==> config.mk <==
export PLATFORM = asap7
export DESIGN_NAME = seven_seg_scan_ctrl
export DESIGN_NICKNAME = d
export VERILOG_FILES = /design/src/rtl/seven_seg_scan_ctrl.sv
export SDC_FILE = /design/constraint.sdc
export NUM_CORES = 1
export LEC_CHECK = 0
export BUFFER_PORTS_ARGS = -buffer_cell BUFx4_ASAP7_75t_R
export CELL_PAD_IN_SITES_DETAIL_PLACEMENT = 0
export CELL_PAD_IN_SITES_GLOBAL_PLACEMENT = 2
export CORE_MARGIN = 0.75
export CORE_UTILIZATION = 33
export CORNER = TC
export CTS_CLUSTER_SIZE = 28
export DETAILED_ROUTE_END_ITERATION = 10
export PLACE_DENSITY_LB_ADDON = 0.2
export SLEW_MARGIN = 10
export SYNTH_ARGS = -nofsm -noshare
export SYNTH_HDL_FRONTEND = slang
export SYNTH_SLANG_ARGS = --single-unit
==> constraint.sdc <==
# times in ps, capacitances in fF
create_clock -name clk -period 290 [get_ports clk]
set_clock_uncertainty 10 [all_clocks]
set_input_delay 58 -clock clk [delete_from_list [all_inputs] [get_ports clk]]
set_output_delay 58 -clock clk [all_outputs]
set_load 0.5 [all_outputs]
==> src/rtl/seven_seg_scan_ctrl.sv <==
// Time-multiplexed scan controller for a common-segment 7-segment display.
// Walks the digits through a BLANK gap and then a SHOW window. It drives one
// shared BCD decoder plus one-hot digit enables. A new digit word is only
// captured at the frame boundary, so a frame never mixes old and new digits.
module seven_seg_scan_ctrl #(
  parameter int NUM_DIGITS   = 4,
  parameter int REFRESH_DIV  = 1000,
  parameter int BLANK_CYCLES = 2
) (
  input  logic                      clk,
  input  logic                      rst,
  input  logic                      load_req,
  input  logic [4*NUM_DIGITS-1:0]   value,
  input  logic                      lz_suppress,
  output logic                      load_ack,
  output logic                      frame_tick,
  output logic [3:0]                bcd_out,
  output logic [NUM_DIGITS-1:0]     digit_en
);

  // One counter serves both phases, so size it for the longer of the two.
  localparam int CNT_MAX = (REFRESH_DIV > BLANK_CYCLES) ? REFRESH_DIV : BLANK_CYCLES;
  localparam int CNT_W   = (CNT_MAX > 1) ? $clog2(CNT_MAX) : 1;
  localparam int IDX_W   = $clog2(NUM_DIGITS);

  localparam logic [CNT_W-1:0] BLANK_LAST = CNT_W'(BLANK_CYCLES - 1);
  localparam logic [CNT_W-1:0] SHOW_LAST  = CNT_W'(REFRESH_DIV - 1);
  localparam logic [IDX_W-1:0] IDX_LAST   = IDX_W'(NUM_DIGITS - 1);

  typedef enum logic {ST_BLANK, ST_SHOW} state_t;

  state_t                   state_q, state_d;
  logic [IDX_W-1:0]         digit_idx_q, digit_idx_d;
  logic [CNT_W-1:0]         div_cnt_q, div_cnt_d;
  logic [4*NUM_DIGITS-1:0]  shadow_q, shadow_d;
  logic                     boundary;

  logic [NUM_DIGITS-1:0]    digit_en_q;
  logic [3:0]               bcd_out_q;
  logic                     load_ack_q;
  logic                     frame_tick_q;

  // Phase sequencing and capture of the displayed word at the frame boundary.
  always_comb begin
    state_d     = state_q;
    digit_idx_d = digit_idx_q;
    div_cnt_d   = div_cnt_q;
    shadow_d    = shadow_q;
    boundary    = 1'b0;
    case (state_q)
      ST_BLANK: begin
        if (div_cnt_q == BLANK_LAST) begin
          state_d   = ST_SHOW;
          div_cnt_d = '0;
        end else begin
          div_cnt_d = div_cnt_q + 1'b1;
        end
      end
      ST_SHOW: begin
        if (div_cnt_q == SHOW_LAST) begin
          state_d   = ST_BLANK;
          div_cnt_d = '0;
          if (digit_idx_q == IDX_LAST) begin
            digit_idx_d = '0;
            boundary    = 1'b1;
          end else begin
            digit_idx_d = digit_idx_q + 1'b1;
          end
        end else begin
          div_cnt_d = div_cnt_q + 1'b1;
        end
      end
      default: ;
    endcase
    // A request is serviced only if it is still present on the boundary edge.
    if (boundary && load_req) begin
      shadow_d = value;
    end
  end

  // Build the display code from the word that will be shown next cycle.
  // This way the first BLANK after a capture already presents the new digit 0.
  logic [3:0]            digit_arr [NUM_DIGITS];
  logic [NUM_DIGITS:0]   zero_from;
  logic [NUM_DIGITS-1:0] suppress_vec;
  logic [NUM_DIGITS-1:0] onehot_d;
  logic [3:0]            code_d;

  assign zero_from[NUM_DIGITS] = 1'b1;

  genvar gi;
  generate
    for (gi = 0; gi < NUM_DIGITS; gi++) begin : g_digit
      assign digit_arr[gi] = shadow_d[4*gi +: 4];
      // zero_from[i]: digits i..NUM_DIGITS-1 are all zero.
      assign zero_from[gi] = (shadow_d[4*gi +: 4] == 4'h0) && zero_from[gi+1];
      if (gi == 0) begin : g_lsd
        // The least significant digit always shows, so a zero value reads "0".
        assign suppress_vec[gi] = 1'b0;
      end else begin : g_upper
        assign suppress_vec[gi] = lz_suppress && zero_from[gi];
      end
    end
  endgenerate

  assign code_d   = suppress_vec[digit_idx_d] ? 4'hF : digit_arr[digit_idx_d];
  assign onehot_d = {{(NUM_DIGITS-1){1'b0}}, 1'b1} << digit_idx_d;

  // State registers and registered outputs, all derived from the next state.
  always_ff @(posedge clk) begin
    if (rst) begin
      state_q      <= ST_BLANK;
      digit_idx_q  <= '0;
      div_cnt_q    <= '0;
      shadow_q     <= '0;
      digit_en_q   <= '0;
      bcd_out_q    <= 4'hF;
      load_ack_q   <= 1'b0;
      frame_tick_q <= 1'b0;
    end else begin
      state_q      <= state_d;
      digit_idx_q  <= digit_idx_d;
      div_cnt_q    <= div_cnt_d;
      shadow_q     <= shadow_d;
      digit_en_q   <= (state_d == ST_SHOW) ? onehot_d : '0;
      bcd_out_q    <= code_d;
      load_ack_q   <= boundary && load_req;
      frame_tick_q <= boundary;
    end
  end

  assign digit_en   = digit_en_q;
  assign bcd_out    = bcd_out_q;
  assign load_ack   = load_ack_q;
  assign frame_tick = frame_tick_q;

endmodule

Yosys cells after proc, flatten, opt, wreduce, memory -nomap -nowiden:

Cells that the tools add are included.

* register bits: 39
* latch bits: 0
* memory bits (writable): 0
* memory bits (read-only): 0
* input port bits: 20
* output and inout bits: 10
* word-level logic and storage cells: 48
* memories kept: 0

* add/sub/neg operators: 2
* $mul: 0
* divide/modulo/power cells: 0
* order comparisons: 2
* equality and inequality tests: 3
* shift operators: 1
* muxes and demuxes: 18
* bitwise gates (word level): 3
* reduce and logical (&&, ||, !) cells: 11

Operators with widths (count)
* $mux W10: 2
* $pmux W10 S2: 1
* $mux W16: 1
* $logic_not A4 Y1: 3
* $add A10 B1 Y10 const B: 1
* $eq A10 B1 Y1 const B: 1
* $eq A10 B10 Y1 const B: 1
* $bmux W4 S2: 1
* $mux W4: 2
* $logic_and A1 B1 Y1: 6
* $mux W1: 6
* $mux W2: 3
* $reduce_or A2 Y1: 2
* $shl A1 B2 Y4 const A: 1
* $ge A3 B3 Y1 const B: 1
* $lt A2 B3 Y1 const B: 1
* $not A2 Y3: 1
* $add A2 B1 Y2 const B: 1
* $bmux W1 S2: 1
* $eq A2 B2 Y1 const B: 1
* $not A1 Y1: 2
* $pmux W1 S2: 1

Logic depth before layout (Yosys ltp):

Gate-level depths: netlist (run 1).

* word-level depth: 13
* depth in mapped cells: 9
* gate-level depth less buffers: 6

Least setup slack after synthesis (run 1):

Ideal clock, no wire load.

* kind: reg2reg
* start point: register div_cnt_q[1]
* end point: register bcd_out_q[0] (netlist: bcd_out[0])
* setup time: 20.4 ps
* arrival: 300.1 ps
* data required time: 259.6 ps
* slack: -40.5 ps
* cell stages (with the launch flop): 7
* buffers on the path: 0
* period minus slack after synthesis: 330.5 ps
* cells stage by stage: DFFHQNx1 OR3x1 OR5x1 XOR2x2 AO211x2 AO221x1 AO221x1

* word-level cells in the longest chain between the ends: 12
* elaborated cells between the ends (all ways): 22
* classes of those cells: eq/ne: 1; mux: 10; bitwise: 1; reduce/logical: 10

Ends and longest elaborated chain
* from (decl): RTL line 34 `logic [CNT_W-1:0] div_cnt_q, div_cnt_d;`
* from (signal assigned): RTL line 123 `div_cnt_q <= div_cnt_d;`
* $eq A10 B10 Y1 *: RTL line 60 `if (div_cnt_q == SHOW_LAST) begin`
* $mux W1: RTL line 60
* $mux W1: RTL line 50 `case (state_q)`
* $logic_and A1 B1 Y1: RTL line 76 `if (boundary && load_req) begin`
* $mux W16: RTL line 76
* $logic_not A4 Y1: RTL line 96 `assign zero_from[gi] = (shadow_d[4*gi +: 4] == 4'h0) && zero_from[gi+1];`
* $logic_and A1 B1 Y1 (2 in a row): RTL line 96
* $logic_and A1 B1 Y1: RTL line 101 `assign suppress_vec[gi] = lz_suppress && zero_from[gi];`
* $bmux W1 S2: RTL line 106 `assign code_d = suppress_vec[digit_idx_d] ? 4'hF : digit_arr[digit_idx_d];`
* $mux W1 (implied by the code): RTL line 106
* $reduce_or A2 Y1 (no source line)
* to (signal assigned): RTL line 126 `bcd_out_q <= code_d;`
* to (decl): RTL line 39 `logic [3:0] bcd_out_q;`

Every way passes the cells marked *; elsewhere a longest branch is shown, timed or not. The select of a mux whose other input is x is not followed.
A chain may end at the register's enable or synchronous reset.

Final worst setup path (run 1):

* start point: register div_cnt_q[8]
* end point: register bcd_out_q[2] (netlist: bcd_out[2])

The elaborated chain is that of the path after synthesis.

==> results.cfg, run 1 <==
[status]
status = finished, violations left
violations = negative setup slack

[clock_tree]
clkSinkCount = 39
clk_pin_slew_worst_paths_ps = 40
htree_levels = 2
clk_latency_ps = 55
cts-root-buf = BUFx2
cts_buffers = 5
cts_tree = done
clockBufferDepth = 2

[finish]
stdcell_count = 343
fin_util_pct = 44.7
final_common_cell = DFFHQNx1
syn_to_final_growth_pct = 32.3
mostFrequentLayoutCells = DFFHQNx1, BUFx3, INVx1, BUFx4, AND2x2
antenna_cells = 0
final_nets = 296
drive_gt1_share_pct = 48.7

[routing]
post_drt_via_cell_ratio = 5.70
wl_per_cell_microns = 1.60
vias = 1956
drc = 0
top_layer = M5
totalWireLength_microns = 549
detailroute.wirelength.m3_microns = 235
m2Wirelength_microns = 271
dr.pass1.iters = 3
wl_m4_microns = 28
drt-initial-drc-count = 36
drtAntennaViolNets = 0

[floorplan]
ios = 30
dieWidth_microns = 10.6
fp.dieArea_sq_um = 112
start_util_pct = 33.8
core_area_sq_um = 80.4
die_h_microns = 10.6
rows = 33

[timing]
slew_violations = 0
setup_viol = 14
setup_slack_ps = -29.9
fin_crit_sh_pct = 110
hold_slack_ps = 14.1
relSlewSlack_pct = 83.6
min_period_ps = 320
fmax_mhz = 3130
hold_viol = 0
rsz0062_at_grt = yes
tightest_slew_ps = 52.4

[pwr]
power_leakage_nw = 39.6
p_seq_share_pct = 53.9
pwr_density_cell_nw_per_um2 = 8340
peakVddDrop_uv = 2350
p_switching_mw = 0.0685
p_total_mw = 0.300
p_int_mw = 0.231
comb_power_share_pct = 9.3
switching_share_pct = 22.8
p_clk_share_pct = 36.9

[grt]
grt_pass1_wl_microns = 890
grt_start_max_net_pins = 18
overflow = 0
grt_pass1_vias = 1914
track_usage_pct = 6.44

[critical_path]
critPathKind = reg -> reg
cp-end-kind = flop
worstPathArrival_ps = 364
cp_max_fo = 10
crit_path_start_kind = flop
cp.required_ps = 334

[hold_path]
hp-class = in -> reg

[synthesis]
seq_area_frac_synth_pct = 41.8
syn_inst = 211
synth_top_area_share_pct = 41.8
ys_ff_latch = 39
synth.net_count = 231
syn_area_per_cell_sq_um = 0.129
netlist_area_sq_um = 27.2
synthTopCellsByArea = DFFHQNx1, AND2x2, OA21x2, AO21x1, INVx1
synth_top_cell_by_area = DFFHQNx1
synth_warnings = 1
yosysUniqueCellTypes = 27

[place]
port-buffer-count = 29
hpwl_microns = 426
gp_congestion = 0.560
place_inst = 330

[run]
drv_cap = 0
[sequential cells by signal, summed over array words and instances (netlist names)]
| name | cells |
|---|---|
| bcd_out | 4 |
| digit_en | 4 |
| digit_idx_q | 2 |
| div_cnt_q | 10 |
| frame_tick | 1 |
| load_ack | 1 |
| shadow_q | 16 |
| state_q | 1 |
[stage by stage]
step	setup slack [ps]	setup TNS [ps]	area, sq um
CTS	-29.5	-212	35.8
detailed placement	-29.1	-195	34.2
global route	-37.4	-326	36.0
global placement	-27.5	-177	34.2
finish	-29.9	-218	36.0
floorplan	-39.0	-406	27.2
[power by group through the flow]
| stage | Combinational (mW) | Clock, mW | Sequential [mW] |
|---|---|---|---|
| CTS | 0.0278 | 0.113 | 0.162 |
| finish | 0.0278 | 0.111 | 0.162 |
| global route | 0.0293 | 0.117 | 0.162 |
| global placement | 0.0270 | 0 | 0.169 |
| floorplan | 0.0123 | 0 | 0.169 |
| detailed placement | 0.0268 | 0 | 0.169 |
[area by class of cell]
class                           count  area [sq um]
Fill cell                         424          44.4
Multi-Input combinational cell    134          14.0
Sequential cell                    39          11.4
Timing Repair Buffer               66          6.39
Tap cell                           66          1.92
Inverter                           30          1.31
Clock buffer                        6         0.802
Clock inverter                      2         0.146
[cell families (layout without fill, tap and decap cells)]
kind of cell	after synthesis	in the layout	share of synthesized area (%)
simple gates	77	77	26.7
compound gates	50	50	19.7
flops	39	39	41.8
buf+inv	38	104	7.67
xor+xnor	7	7	4.13
[cell usage after synthesis]
master / n
DFFHQNx1: 39
INVx1: 30
AND2x2: 24
OA21x2: 20
AO21x1: 17
NAND2x1: 13
AND3x1: 10
NOR2x1: 7
AO221x1: 5
OR4x1: 4
OR5x1: 4
XOR2x2: 4
AND4x1: 3
AO22x1: 3
BUFx2: 3
BUFx3: 3
OAI21x1: 3
OR2x2: 3
OR3x1: 3
XNOR2x2: 3
AND5x1: 2
BUFx6f: 2
NOR3x1: 2
AO211x2: 1
AO32x1: 1
NOR2x2: 1
OR4x2: 1
[critical path: stages (launching register included)]
cell and delay (ps):
DFFHQNx1 59, OR4x1 46, OR4x2 62, BUFx4f 32, OA21x2 26, AO21x1 25
AO22x1 28, AO221x1 30
[layer usage]
metal | vias up | GRT usage [%]
M1 | 839 | -
M7 | - | 0
M6 | 0 | 0
M2 | 1034 | 16.5
M5 | 0 | 2.21
M4 | 16 | 1.86
M3 | 67 | 11.1
[final timing paths]
path	startpoint	end	slack [ps]	depth (start not counted)
hold reg to reg	digit_idx_q[1]$_SDFF_PP0_	frame_tick$_SDFF_PP0_	60	2
setup reg to reg	div_cnt_q[8]$_SDFF_PP0_	bcd_out[2]$_SDFF_PP1_	-30	7
hold / removal	load_req	load_ack$_SDFF_PP0_	14	2
setup / recovery	div_cnt_q[8]$_SDFF_PP0_	bcd_out[2]$_SDFF_PP1_	-30	7
[timing repair]
action / in CTS / in global routing
setup buffers: 3 / 2
hold buffers: 0 / 0
gates resized for setup: 7 / 2
hold endpoints to repair: 0 / 0
pin swaps: 16 / 11
cloned: 1 / 0
setup endpoints to repair: 14 / 20
Note: power is estimated with default switching activity, not from simulation.
==> inputs of run 2 (changes only) <==
Settings changed: CORE_UTILIZATION 33 to 37.
Clock period 290 ps to 310 ps, I/O delays scaled along.
==> results.cfg, run 2 (same netlist as run 1, synthesis figures left out) <==
[status]
status = finished, violations left
violations = negative setup slack

[timing]
setup_slack_ps = -15.5
hold_viol = 0
rsz0062_at_grt = yes
slew_violations = 0
tightest_slew_ps = 45.1
setup_viol = 4
fmax_mhz = 3070
min_period_ps = 325
relSlewSlack_pct = 85.9
fin_crit_sh_pct = 105

[critical_path]
cp_cell_sequence = OR4x1 > OR4x2 > BUFx6f > OA21x2 > AO211x2 > AO221x1 > AO221x1
cp_max_fo = 6
critPathKind = reg -> reg
cp.required_ps = 351
slowest_delay_ps = 60
crit_slowest_cell = OR4x2
cp-end-kind = flop
rrSetupSlack_ps = -15
crit_path_start = div_cnt_q[5]$_SDFF_PP0_
timing.rr.start = div_cnt_q[5]$_SDFF_PP0_
r2r_cells = 7
worstPathBufferInverterCount = 1
worstPathArrival_ps = 366
crit_top_cell = AO221x1
crit_family = compound AO/OA/AOI/OAI gates
r2r-end = bcd_out[3]$_SDFF_PP1_
crit_path_start_kind = flop
cp.depth = 7

[pwr]
pwr_density_cell_nw_per_um2 = 8240
power_leakage_nw = 37.9
peakVddDrop_uv = 3100
p_total_mw = 0.288

[finish]
final_common_cell = DFFHQNx1
syn_to_final_growth_pct = 28.7
final_nets = 289
fillCellCount = 395
antenna_cells = 0
drive_gt1_share_pct = 45.9
stdcell_count = 332
largest_reg_flops = 16
mostFrequentLayoutCells = DFFHQNx1, INVx1, BUFx4, BUFx3, AND2x2
top_register = shadow_q
top_regs = shadow_q: 16 flops, div_cnt_q: 10 flops

[routing]
vias = 1865
wl_per_cell_microns = 1.42
drtAntennaViolNets = 0
post_drt_via_cell_ratio = 5.62
drt-initial-drc-count = 10
drc = 0
totalWireLength_microns = 473
dr.pass1.iters = 3

[grt]
grt_start_max_net_pins = 15
grt_pass1_wl_microns = 793
overflow = 0
track_usage_pct = 6.17
grt_pass1_vias = 1768

[place]
gp_congestion = 0.563
port-buffer-count = 29
hpwl_microns = 380
place_inst = 319

[clock_tree]
cts_tree = done
clockBufferDepth = 2
cts_buffers = 5
clk_pin_slew_worst_paths_ps = 36
htree_levels = 2
cts-root-buf = BUFx2
cts_resized = 0
clk_latency_ps = 53
clkSinkCount = 39

[floorplan]
ios = 30
die_h_microns = 10.1
start_util_pct = 38.1
dieWidth_microns = 10.1
core_area_sq_um = 71.4
rows = 31
fp.dieArea_sq_um = 101

[hold_path]
hold_end = shadow_q[4]$_SDFF_PP0_
hp-class = in -> reg
holdPathStages = 2
hp-start = rst

[run]
drv_cap = 0
-- run 2: cell types whose count changed in the layout (fill, tap and decap cells not counted) --
cell / change
BUFx6f: -1
INVx3: -2
BUFx2: +1
BUFx4f: -1
NAND2x1: +4
BUFx10: +1
NAND2x2: -4
AND2x4: -1
BUFx3: -5
AND2x2: +1
-- run 2: through the flow --
step           setup WS [ps]  instance area (sq um)  hold WS, ps  TNS, ps  util [%]
2_1_floorplan          -19.0                   27.2         53.5     -152         -
3_3_place_gp           -5.74                   33.5         62.4    -22.7      46.9
3_5_place_dp           -10.9                   33.5         62.0    -42.6      46.9
4_1_cts                -15.7                   34.7         18.3    -62.0      48.6
5_1_grt                -21.0                   35.0         16.5    -84.7      49.0
6_report               -15.5                   35.0         20.3    -60.7      49.0
-- run 2: repair_timing --
action	in CTS	in global routing
setup buffers	1	3
hold endpoints to repair	0	0
hold buffers	0	0
cloned	1	0
pin swaps	4	4
setup endpoints to repair	4	10
-- run 2: area by class of cell --
class	instances	area, sq um	area share (%)
inverter	30	1.31	3.75
clock buffer	8	1.08	3.08
timing repair buffer	59	5.69	16.3
tap	62	1.81	5.17
multi-input combinational	134	13.7	39.2
sequential	39	11.4	32.5
-- run 2: metal layers --
layer  track usage [%]  vias to the layer above  wire length, microns
M3                11.4                       66                   208
M5                1.57                        0                     8
M2                14.8                      959                   224
M4                2.35                       15                    31
M6                   0                        0                     0
M1                   -                      825                     -
M7                   0                        -                     0
-- run 2: worst max path at each step --
stage	to	slack (ps)
after global routing	bcd_out[3]$_SDFF_PP1_	-21
after detailed placement	bcd_out[2]$_SDFF_PP1_	-11
final	bcd_out[3]$_SDFF_PP1_	-15
after CTS	bcd_out[2]$_SDFF_PP1_	-16
after floorplan	bcd_out[0]$_SDFF_PP1_	-19
after global placement	bcd_out[0]$_SDFF_PP1_	-6
-- run 2: power by group --
| part | internal (mW) | switching (mW) |
|---|---|---|
| sequential | 0.150 | 0.00133 |
| clock | 0.0649 | 0.0480 |
| combinational | 0.0145 | 0.00950 |
==> inputs of run 3 (changes only) <==
Settings changed: SETUP_SLACK_MARGIN from default to 30.0.
==> results.cfg, run 3 (same netlist as run 1, synthesis figures left out) <==
[timing]
tns_ps = -56.8
rsz0062_at_grt = yes
setup_slack_ps = -14.3
tightest_slew_ps = 46.8
relSlewSlack_pct = 85.4
slew_violations = 0
fmax_mhz = 3080
hold_viol = 0
hold_slack_ps = 19.8
min_period_ps = 324
fin_crit_sh_pct = 105
setup_viol = 5

[routing]
wl_per_cell_microns = 1.44
totalWireLength_microns = 490
drc = 0
drtAntennaViolNets = 0
wl_m4_microns = 34
detailroute.wirelength.m3_microns = 218
vias = 1940
m2Wirelength_microns = 226
drt-initial-drc-count = 55
post_drt_via_cell_ratio = 5.71
dr.pass1.iters = 4

[critical_path]
r2r_cells = 7
rrSetupSlack_ps = -14
cp_cell_sequence = OR4x1 > OR4x2 > BUFx6f > OA21x2 > AO211x2 > AO221x1 > AO221x1
cp.required_ps = 353
cp-end-kind = flop
worstPathArrival_ps = 367
slowest_delay_ps = 60
crit_family = compound AO/OA/AOI/OAI gates
crit_slowest_cell = OR4x2
crit_path_start_kind = flop
cp_max_fo = 6
timing.rr.start = div_cnt_q[5]$_SDFF_PP0_
critPathKind = reg -> reg
r2r-end = bcd_out[2]$_SDFF_PP1_
crit_top_cell = AO221x1
worstPathBufferInverterCount = 1

[clock_tree]
htree_levels = 2
clkSinkCount = 39
clk_latency_ps = 53
clockBufferDepth = 2
clk_pin_slew_worst_paths_ps = 36
cts-root-buf = BUFx2
cts_buffers = 5
cts_tree = done

[floorplan]
start_util_pct = 38.1
core_area_sq_um = 71.4
fp.dieArea_sq_um = 101
rows = 31
die_h_microns = 10.1
dieWidth_microns = 10.1
ios = 30

[finish]
final_nets = 298
fillCellCount = 402
top_register = shadow_q
fin_area_sq_um = 36.6
stdcell_count = 340
top_regs = shadow_q: 16 flops, div_cnt_q: 10 flops
antenna_cells = 0
mostFrequentLayoutCells = DFFHQNx1, INVx1, BUFx4, BUFx3, OA21x2
final_common_cell = DFFHQNx1
drive_gt1_share_pct = 49.6
syn_to_final_growth_pct = 34.7
largest_reg_flops = 16
register_area_sq_um = 11.4
multi_input_area_sq_um = 14.3

[grt]
grt_pass1_vias = 1906
overflow = 0
grt_start_max_net_pins = 15
grt_pass1_wl_microns = 835
track_usage_pct = 6.49

[hold_path]
holdPathStages = 2
hold_end = shadow_q[4]$_SDFF_PP0_
hp-start = rst
hp-class = in -> reg

[pwr]
pwr_density_cell_nw_per_um2 = 7150
power_leakage_nw = 41.8
peakVddDrop_uv = 1900

[status]
violations = negative setup slack
status = finished, violations left

[place]
hpwl_microns = 376
place_inst = 318
port-buffer-count = 29
gp_congestion = 0.565
placed_area_sq_um = 33.4

[run]
drv_cap = 0
==> run 3: changes by cell type in the layout (fill, tap and decap cells not counted), sizes merged <==
| cell | previous run | this run |
|---|---|---|
| BUF | 67 | 75 |
==> run 3: stage by stage <==
step | total power, mW | worst slack (ps) | util [%]
after floorplan | 0.170 | -19.0 | -
after CTS | 0.263 | -13.4 | 50.4
after global placement | 0.182 | -6.13 | 46.8
after global routing | 0.269 | -22.9 | 51.3
after detailed placement | 0.182 | -11.0 | 46.8
final | 0.262 | -14.3 | 51.3
==> run 3: what timing repair did <==
action | in CTS | in global routing
resized for setup | 19 | 6
setup buffers | 10 | 4
gates cloned | 1 | 0
hold buffers | 0 | 0
pin swaps | 16 | 9
setup endpoints to repair | 18 | 25
==> run 3: worst max-delay path by stage <==
stage,from,end,slack (ps),depth (start not counted)
final,div_cnt_q[5]$_SDFF_PP0_,bcd_out[2]$_SDFF_PP1_,-14,7
after global placement,div_cnt_q[8]$_SDFF_PP0_,bcd_out[0]$_SDFF_PP1_,-6,7
after CTS,div_cnt_q[8]$_SDFF_PP0_,bcd_out[0]$_SDFF_PP1_,-13,7
after floorplan,div_cnt_q[0]$_SDFF_PP0_,bcd_out[0]$_SDFF_PP1_,-19,7
after detailed placement,div_cnt_q[8]$_SDFF_PP0_,bcd_out[0]$_SDFF_PP1_,-11,7
after global routing,div_cnt_q[5]$_SDFF_PP0_,bcd_out[1]$_SDFF_PP1_,-23,7
==> run 3: area by class of cell <==
class,count,share of cell area (%)
tap,62,4.94
clock buffer,7,1.87
timing repair buffer,68,19.4
inverter,30,3.62
sequential,39,31.1
multi-input combinational,134,39.1
==> run 3: report_power, final <==
part | switching, mW | leakage [nW] | internal [mW]
combinational | 0.0111 | 32.4 | 0.0172
clock | 0.0465 | 0.784 | 0.0358
sequential | 0.00118 | 8.60 | 0.150
total | 0.0588 | 41.8 | 0.203
==> run 3: routing by layer <==
layer  track usage, %  up-vias  part of all wire (%)
M1                  -      842                     -
M2               15.6     1014                    46
M3               11.5       69                    44
M4               2.64       15                   6.9
M5               1.99        0                   2.2
M6                  0        0                     0
M7                  0        -                     0
